`src/rtl/mem_ctrl.sv`:
```
// Byte-serial memory controller arbitrating instruction fetches and load/store
// traffic onto a single byte-wide RAM/IO port with one-cycle read latency.
module mem_ctrl #(
  parameter int RD_LAT = 1
) (
  input  logic        clk_in,
  input  logic        rst_in,
  input  logic        rdy_in,
  input  logic        clear,
  input  logic        ifu_req,
  input  logic [31:0] ifu_addr,
  output logic        ifu_done,
  output logic [31:0] ifu_data,
  input  logic        lsb_req,
  input  logic        lsb_we,
  input  logic [1:0]  lsb_width,
  input  logic [31:0] lsb_addr,
  input  logic [31:0] lsb_wdata,
  output logic        lsb_done,
  output logic [31:0] lsb_rdata,
  input  logic [7:0]  mem_din,
  output logic [7:0]  mem_dout,
  output logic [31:0] mem_a,
  output logic        mem_wr,
  input  logic        io_buffer_full
);

  typedef enum logic [1:0] {IDLE, IF_RD, LS_RD, LS_WR} state_t;

  localparam logic [3:0] LAT = 4'(RD_LAT);
  localparam logic [3:0] CAP = 4'(RD_LAT + 1);

  state_t      state;
  logic        last_ifu;
  logic [3:0]  step;
  logic [2:0]  len;
  logic [2:0]  idx;
  logic [31:0] base;
  logic [31:0] wbuf;

  logic        ifu_ok;
  logic        lsb_ok;
  logic        grant_ifu;
  logic        grant_lsb;
  logic        lsb_stall;
  logic        wr_stall;
  logic [2:0]  wr_nxt;
  logic [31:0] wr_addr;
  logic [7:0]  wr_byte;
  logic [3:0]  cap_sel;

  function automatic logic [2:0] len_of(input logic [1:0] width);
    case (width)
      2'd0:    return 3'd1;
      2'd1:    return 3'd2;
      default: return 3'd4;
    endcase
  endfunction

  // A requester whose done is high this cycle is not eligible; ties go to the
  // side that was not granted last.
  always_comb begin
    ifu_ok    = ifu_req && !ifu_done;
    lsb_ok    = lsb_req && !lsb_done;
    grant_lsb = !clear && lsb_ok && (!ifu_ok || last_ifu);
    grant_ifu = !clear && ifu_ok && !grant_lsb;
    lsb_stall = (lsb_addr[17:16] == 2'b11) && io_buffer_full;
    wr_nxt    = mem_wr ? idx + 3'd1 : idx;
    wr_addr   = base + {29'd0, wr_nxt};
    wr_byte   = wbuf[{wr_nxt[1:0], 3'b000} +: 8];
    wr_stall  = (wr_addr[17:16] == 2'b11) && io_buffer_full;
    cap_sel   = step - CAP;
  end

  always_ff @(posedge clk_in or posedge rst_in) begin
    if (rst_in) begin
      state     <= IDLE;
      last_ifu  <= 1'b1;
      step      <= 4'd0;
      len       <= 3'd0;
      idx       <= 3'd0;
      base      <= '0;
      wbuf      <= '0;
      ifu_done  <= 1'b0;
      lsb_done  <= 1'b0;
      ifu_data  <= '0;
      lsb_rdata <= '0;
      mem_wr    <= 1'b0;
      mem_a     <= '0;
      mem_dout  <= '0;
    end else if (rdy_in) begin
      ifu_done <= 1'b0;
      lsb_done <= 1'b0;
      case (state)
        IDLE: begin
          mem_a    <= '0;
          mem_wr   <= 1'b0;
          mem_dout <= '0;
          step     <= 4'd1;
          idx      <= 3'd0;
          if (grant_ifu) begin
            state    <= IF_RD;
            last_ifu <= 1'b1;
            base     <= ifu_addr;
            len      <= 3'd4;
            mem_a    <= ifu_addr;
            ifu_data <= '0;
          end else if (grant_lsb) begin
            last_ifu <= 1'b0;
            base     <= lsb_addr;
            wbuf     <= lsb_wdata;
            len      <= len_of(lsb_width);
            mem_a    <= lsb_addr;
            if (lsb_we) begin
              state    <= LS_WR;
              mem_wr   <= !lsb_stall;
              mem_dout <= lsb_wdata[7:0];
            end else begin
              state     <= LS_RD;
              lsb_rdata <= '0;
            end
          end
        end

        // step counts cycles since the grant; the address runs RD_LAT cycles
        // ahead of the byte being captured.
        IF_RD, LS_RD: begin
          if (clear) begin
            state <= IDLE;
            mem_a <= '0;
          end else begin
            mem_a <= (step < {1'b0, len}) ? base + {28'd0, step} : '0;
            if (step >= CAP) begin
              if (state == IF_RD) ifu_data[{cap_sel[1:0], 3'b000} +: 8] <= mem_din;
              else lsb_rdata[{cap_sel[1:0], 3'b000} +: 8] <= mem_din;
            end
            if (step == {1'b0, len} + LAT) begin
              state <= IDLE;
              mem_a <= '0;
              if (state == IF_RD) ifu_done <= 1'b1;
              else lsb_done <= 1'b1;
            end
            step <= step + 4'd1;
          end
        end

        // Stores ignore clear; a byte only advances once mem_wr was actually
        // high for it, so an IO stall simply re-presents the same byte.
        LS_WR: begin
          if (wr_nxt == len) begin
            state    <= IDLE;
            lsb_done <= 1'b1;
            mem_wr   <= 1'b0;
            mem_a    <= '0;
            mem_dout <= '0;
          end else begin
            idx      <= wr_nxt;
            mem_a    <= wr_addr;
            mem_dout <= wr_byte;
            mem_wr   <= !wr_stall;
          end
        end

        default: state <= IDLE;
      endcase
    end
  end

endmodule

```
`config.mk`:
```
export PLATFORM = asap7
export DESIGN_NAME = mem_ctrl
export DESIGN_NICKNAME = d
export VERILOG_FILES = /design/src/rtl/mem_ctrl.sv
export SDC_FILE = /design/constraint.sdc
export NUM_CORES = 1
export LEC_CHECK = 0
export BUFFER_PORTS_ARGS = -buffer_cell BUFx2_ASAP7_75t_R
export CAP_MARGIN = 20
export CORE_MARGIN = 1
export CORE_UTILIZATION = 23
export CORNER = BC
export CTS_CLUSTER_SIZE = 28
export DETAILED_ROUTE_END_ITERATION = 8
export HOLD_SLACK_MARGIN = 3.0
export MAX_ROUTING_LAYER = M5
export PLACE_DENSITY = 0.46
export SLEW_MARGIN = 30
export SYNTH_ARGS = -nofsm -noshare
export SYNTH_HDL_FRONTEND = slang
export SYNTH_SLANG_ARGS = --single-unit
```
`constraint.sdc`:
```
# times in ps, capacitances in fF
create_clock -name clk_in -period 750 [get_ports clk_in]
set_input_delay 37.5 -clock clk_in [delete_from_list [all_inputs] [get_ports clk_in]]
set_output_delay 37.5 -clock clk_in [all_outputs]
set_load 5 [all_outputs]
```
==> results of run 1 <==
-- cells by family (layout without fill, tap and decap cells) --
logic type | after synthesis | after routing | synth area share
XOR/XNOR | 38 | 38 | 0.0372
buffers and inverters | 261 | 615 | 0.0879
AND/OR/NAND/NOR | 223 | 223 | 0.125
AO/OA/AOI/OAI | 412 | 412 | 0.318
adder cells (fa/ha/maj) | 7 | 7 | 0.00736
other | 1 | 184 | 0.000266
flip-flops | 184 | 184 | 0.424
-- layer usage --
layer  track usage  up-vias  wire, um
M4          0.0229      134       366
M3           0.139      616      2340
M5          0.0188        0       145
M7               -        -         0
M2           0.170     7555      2090
M6               -        0         0
M1               -     4801         -
-- worst max path at each step --
stage | startpoint | to | slack [ps] | cells past startpoint
2_1_floorplan | rst_in | last_ifu | 236 | 1
3_3_place_gp | mem_wr | mem_a[31] | 325 | 10
3_5_place_dp | mem_wr | mem_a[31] | 321 | 10
4_1_cts | mem_wr | mem_a[31] | 318 | 10
5_1_grt | mem_wr | mem_a[31] | 308 | 10
6_report | mem_wr | mem_a[31] | 322 | 10
-- where the power goes --
part	internal (W)	switching, W	total [W]
sequential	0.000612	0.000210	0.000821
clock	0.000235	0.000178	0.000412
combinational	0.000603	0.000783	0.00139
-- worst max-delay path, cell delays in order, from the launching register on --
cell	delay [ps]
DFFASRHQNx1	62
XOR2x2	73
NAND2x1	17
FAx1	49
FAx1	44
OR4x1	32
OR3x1	40
OR4x1	33
XOR2x2	25
AO221x1	18
OA21x2	16
-- sequential cells by signal (all words and copies together), names as in the netlist --
name	flops
base	32
ifu_data	32
lsb_done	1
mem_dout	8
wbuf	32
idx	3
last_ifu	1
step	4
ifu_done	1
lsb_rdata	32
mem_wr	1
mem_a	32
state	2
len	3
-- final cells by class --
type                            count  share of cell area
Multi-Input combinational cell    680               0.378
Sequential cell                   184               0.329
Timing Repair Buffer              413               0.147
Tie cell                          184              0.0379
Inverter                          170              0.0353
Tap cell                          246              0.0338
Clock buffer                       20              0.0275
Clock inverter                     12              0.0109
-- placed cells by master, fill, tap and decap left out, types with 3 or more instances in the layout --
| cell type | n |
|---|---|
| BUFx3 | 3 |
| AO21x1 | 56 |
| OR5x1 | 11 |
| AO211x2 | 5 |
| MAJx2 | 3 |
| NAND2x1 | 57 |
| AO221x1 | 15 |
| OR4x1 | 26 |
| AO32x1 | 6 |
| OR2x2 | 14 |
| CKINVDCx5p33 | 3 |
| INVx3 | 4 |
| BUFx16f | 20 |
| TIEHIx1 | 184 |
| INVx1 | 168 |
| AOI211x1 | 3 |
| NAND3x1 | 3 |
| AO22x1 | 4 |
| XNOR2x2 | 23 |
| BUFx8 | 4 |
| OA21x2 | 81 |
| XOR2x2 | 14 |
| OA22x2 | 15 |
| DFFASRHQNx1 | 184 |
| OAI21x1 | 44 |
| FAx1 | 4 |
| AND3x1 | 21 |
| OA31x2 | 10 |
| NOR2x1 | 29 |
| AOI22x1 | 41 |
| AND4x1 | 5 |
| OA211x2 | 21 |
| AOI21x1 | 10 |
| OR3x1 | 36 |
| INVx5 | 4 |
| OAI22x1 | 97 |
| AND2x2 | 17 |
| BUFx2 | 404 |
-- cell usage after synthesis (all sizes together) (11+ instances only) --
library cell / instances
AND2: 17
AND3: 21
AO21: 56
AO221: 15
AOI22: 41
BUF: 91
DFFASRHQN: 184
INV: 170
NAND2: 59
NOR2: 29
OA21: 81
OA211: 21
OA22: 15
OAI21: 44
OAI22: 97
OR2: 14
OR3: 36
OR4: 28
OR5: 11
XNOR2: 24
XOR2: 14
-- through the flow --
step                      hold WS, ps  utilization
after floorplan                  37.3            -
after global placement           38.6        0.268
after detailed placement         38.8        0.268
after CTS                        3.07        0.299
after global routing             3.42        0.301
final                            6.70        0.301
==> flow_summary_export.csv, run 1 <==
group,metric,value,unit
status,status,"completed",
critical_path,r2r_start,"mem_wr",
sta,max_slew_margin,0.364,
run,drv_cap,0,
clock_tree,max-clock-path-buffers,2,
power_and_ir_drop,p_leak,99.1,nW
final_layout,multi_input_area,80.3,um2
global_route,grt_pass1_vias,11800,
logic_synthesis,synth_area_leaders,"DFFASRHQNx1, OAI22x1, OA21x2",
clock_tree,cts_buffers,17,
final_layout,final_nets,1768,
placed_design,dpl.hpwl,3.46,mm
placed_design,place_congestion,0.615,
critical_path,end_kind,"flop",
clock_tree,post_cts_resized,0,
final_layout,diodes,0,
clock_tree,h-tree-depth,4,
die,die_y,28.7,um
final_layout,final_area,212,um2
critical_path,cp_max_fo,34,
sta,setup_violations,0,
final_layout,area_growth,29.1,%
final_layout,instances_no_fill,1909,
logic_synthesis,synth_flop_cell,"DFFASRHQNx1",
logic_synthesis,async_flop_share,1.00,
clock_tree,cts_root_buf,"BUFx8",
sta,hold_viol,0,
logic_synthesis,synth_seq_cells,184,
route,drtAntennaViolNets,0,
placed_design,post-place-ws,321,ps
clock_tree,clkTransAtPathRegs,13,ps
placed_design,port_buffers,220,
sta,post-route-min-period,428,ps
final_layout,drive_above_1_share,0.396,
die,rows,98,
critical_path,ff2ff_path_depth,10,
global_route,grt_max_degree,121,
die,io_pins,221,
route,drc,0,
clock_tree,cts_sinks,184,
sta,max_slew.worst_pin.slew,203,ps
clock_tree,clock_latency,63,ps
sta,rsz0062_at_grt,"false",
worst_hold_path,hold_end,"base[5]",
logic_synthesis,synth_area,164,um2
sta,max_freq,2340,MHz
worst_hold_path,worstHoldPathCells,4,
route,drtPass1Iterations,4,
die,core_area,706,um2
clock_tree,cts_tree,"built",
die,dieWidth,28.7,um
critical_path,start_kind,"flop",
power_and_ir_drop,total_power,0.00262,W
final_layout,fill_cells,3260,
power_and_ir_drop,peakVddDrop,3.42,mV
final_layout,register_area,69.8,um2
sta,slew_violations,0,
route,drt_iter0_drc,307,
power_and_ir_drop,powerDensity,12300,nW/um2
logic_synthesis,syn_avg_cell_area,0.146,um2
sta,tns,0,ps
critical_path,critPathRequiredTime,798,ps
logic_synthesis,yosysSeqAreaShare,0.424,
sta,period_share,0.571,
clock_tree,hold_buffers,183,
sta,fin_skew,6.73,ps
route,drt-total-wl,4.94,mm
global_route,grt_first_pass_wirelength,7.26,mm
critical_path,path_class,"reg2reg",
logic_synthesis,synth_top_area_frac,0.424,
logic_synthesis,yosysWarningCount,1,
global_route,grt_use_total,0.0932,
logic_synthesis,ys_types,41,
route,vias,13100,
route,viasPerCell,6.87,
placed_design,dp_cells,1689,
critical_path,r2r-end,"mem_a[31]",
die,start_util,0.233,
route,drt-wirelength-per-cell,2.59,um
worst_hold_path,hold_path.class,"in2reg",
global_route,grt_overflow,0,
critical_path,cp.arrival,476,ps
sta,fin_ws,322,ps
placed_design,dpl-instance-area,189,um2
clock_tree,post-cts-setup-buffers,0,
die,die_area,826,um2
logic_synthesis,synthCells,1126,
worst_hold_path,hold_start,"ifu_addr[5]",
logic_synthesis,synth_area_leader_cell,"DFFASRHQNx1",
critical_path,rrSetupSlack,322,ps
No activity file was read; power rests on OpenSTA's default activity.
==> run 2: changes to the inputs <==
--- a/config.mk
+++ b/config.mk
@@ -14,7 +14,7 @@
 export DETAILED_ROUTE_END_ITERATION = 8
 export HOLD_SLACK_MARGIN = 3.0
 export MAX_ROUTING_LAYER = M5
-export PLACE_DENSITY = 0.46
+export PLACE_DENSITY = 0.48
 export SLEW_MARGIN = 30
 export SYNTH_ARGS = -nofsm -noshare
 export SYNTH_HDL_FRONTEND = slang
==> constraint.sdc (replaced) <==
# times in ps, capacitances in fF
create_clock -name clk_in -period 360 [get_ports clk_in]
set_input_delay 18 -clock clk_in [delete_from_list [all_inputs] [get_ports clk_in]]
set_output_delay 18 -clock clk_in [all_outputs]
set_load 5 [all_outputs]
==> run 2 against run 1 <==
Sequential power rose by 100%. Sequential cell count unchanged. Maximum frequency up 24%. Via count grew 6.8%. Global-route usage increased by 0.46 points. Routed wire length grew 4.4%. Utilization grew 1.7 points. Combinational power rose by 120%. Non-clock buffer count rose by 171. Clock skew fell by 0.33 ps.
==> flow_summary_export.csv, run 2 (synthesis gave the netlist of run 1 again) <==
group,metric,value,unit
placed_design,port_buffers,220,
critical_path,end_kind,"flop",
die,io_pins,221,
route,drt-wirelength-per-cell,2.48,um
sta,rsz0062_at_grt,"false",
route,vias,14000,
global_route,grt_first_pass_wirelength,7.66,mm
clock_tree,cts_tree,"built",
route,drtPass1Iterations,4,
critical_path,path_class,"reg2reg",
critical_path,cp_max_fo,17,
clock_tree,post_cts_resized,0,
power_and_ir_drop,peakVddDrop,8.68,mV
sta,post-route-min-period,345,ps
final_layout,final_nets,1939,
critical_path,ff2ff_path_depth,12,
critical_path,cpPeakStageDelay,57,ps
critical_path,critPathBufInv,5,
die,die_y,28.7,um
status,status,"completed",
critical_path,cp.arrival,394,ps
power_and_ir_drop,powerDensity,25300,nW/um2
clock_tree,cts_root_buf,"BUFx8",
route,drt-total-wl,5.16,mm
final_layout,drive_above_1_share,0.453,
critical_path,critPathRequiredTime,410,ps
placed_design,dpl.hpwl,3.64,mm
global_route,grt-busiest-layer,"M2",
placed_design,place_congestion,0.619,
clock_tree,cts_buffers,17,
final_layout,final_cell_mix,"BUFx2, DFFASRHQNx1, TIEHIx1",
final_layout,diodes,0,
critical_path,cpMaxStageDelayCell,"DFFASRHQNx1",
clock_tree,cts_sinks,184,
route,drt_iter0_drc,345,
route,drtAntennaViolNets,0,
global_route,use_m3,0.150,
die,rows,98,
critical_path,cpMostUsedCell,"BUFx3",
sta,fin_skew,6.41,ps
route,drc,0,
global_route,grt_max_degree,75,
global_route,grt_use_total,0.0978,
final_layout,area_growth,36.3,%
global_route,grt_overflow,0,
critical_path,path_depth,12,
die,start_util,0.233,
die,dieWidth,28.7,um
die,die_area,826,um2
route,viasPerCell,6.73,
sta,slew_violations,0,
critical_path,crit_path_cell_trace,"XNOR2x2 > INVx2 > FAx1 > BUFx3 > BUFx3 > INVx1 > AO21x1 > AO211x2 > OR5x1 > AND4x1 > OAI21x1 > BUFx2",
global_route,grt_util_m2,0.177,
clock_tree,h-tree-depth,4,
sta,max_slew_margin,0.365,
die,core_area,706,um2
sta,hold_viol,0,
sta,max_slew.worst_pin.slew,203,ps
sta,max_freq,2900,MHz
final_layout,layout_commonest_cell,"BUFx2",
sta,setup_violations,0,
clock_tree,clock_latency,65,ps
critical_path,start_kind,"flop",
final_layout,fill_cells,3422,
run,drv_cap,0,
worst_hold_path,hold_path.class,"in2async",
global_route,grt_pass1_vias,13000,
critical_path,cp_top_family,"buffers and inverters",
clock_tree,clkTransAtPathRegs,11,ps
final_layout,fin_util,0.318,
sta,period_share,0.958,
power_and_ir_drop,p_leak,108,nW
clock_tree,max-clock-path-buffers,2,
global_route,use_m4,0.0210,
final_layout,final_area,224,um2
placed_design,dpl-instance-area,192,um2
-- run 2: changes by cell type in the layout (fill, tap and decap cells not counted), sizes merged --
cell	before	now
BUF	433	607
CKINVDC	5	3
INV	177	176
-- run 2: layer usage --
layer | part of all wire | wire length, um
M7 | 0 | 0
M4 | 0.071 | 368
M5 | 0.030 | 153
M6 | 0 | 0
M2 | 0.42 | 2140
M3 | 0.48 | 2490
-- run 2: what timing repair did --
| action | in CTS | in global routing |
|---|---|---|
| hold buffers | 332 | 2 |
| endpoints found under the setup margin | 2 | 4 |
| endpoints found under the hold margin | 238 | 6 |
| pin swaps | 1 | 2 |
| setup buffers | 0 | 2 |
-- run 2: per-stage QoR --
| stage | cells | setup slack, ps | hold WS [ps] | power [W] | setup TNS (ps) |
|---|---|---|---|---|---|
| 2_1_floorplan | 1309 | -11.2 | 21.3 | 0.00402 | -17.5 |
| 3_3_place_gp | 1712 | 6.06 | 34.5 | 0.00454 | 0 |
| 3_5_place_dp | 1712 | 1.70 | 34.5 | 0.00455 | 0 |
| 4_1_cts | 2076 | 1.91 | 3.11 | 0.00569 | 0 |
| 5_1_grt | 2080 | 2.95 | 4.51 | 0.00587 | 0 |
| 6_report | 2080 | 15.1 | 6.43 | 0.00567 | 0 |
-- run 2: worst reg2reg max path, stage by stage (launching register included) --
cell         delay [ps]
DFFASRHQNx1          57
XNOR2x2              34
INVx2                21
FAx1                 24
BUFx3                21
BUFx3                18
INVx1                 9
AO21x1               21
AO211x2              38
OR5x1                47
AND4x1               19
OAI21x1              10
BUFx2                14
-- run 2: cell type report --
cell class / instances / area (um2) / area share
multi-input cells: 680 / 80.3 / 0.358
repair buffers: 584 / 43.4 / 0.193
tie cells: 184 / 8.05 / 0.0359
clock inverters: 9 / 1.55 / 0.00690
inverters: 170 / 7.52 / 0.0336
well taps: 246 / 7.17 / 0.0320
flip-flops and latches: 184 / 69.8 / 0.311
clock buffers: 23 / 6.43 / 0.0287
-- run 2: worst paths after layout --
path                             to  slack (ps)          from
setup / recovery             mem_wr          15        idx[1]
hold / removal             mem_a[1]           6        rst_in
setup reg to reg             mem_wr          15        idx[1]
hold reg to reg            mem_a[5]          39      mem_a[5]
max in group asynchronous  base[13]         273        rst_in
min in group clk_in         wbuf[9]           7  lsb_wdata[9]
-- run 2: power by group --
group          internal [W]  leakage (nW)  switching, W  total, W
Combinational       0.00139          79.8       0.00171   0.00310
Sequential          0.00127          21.1      0.000401   0.00168
Clock              0.000529          7.13      0.000357  0.000886
Total               0.00319           108       0.00247   0.00567
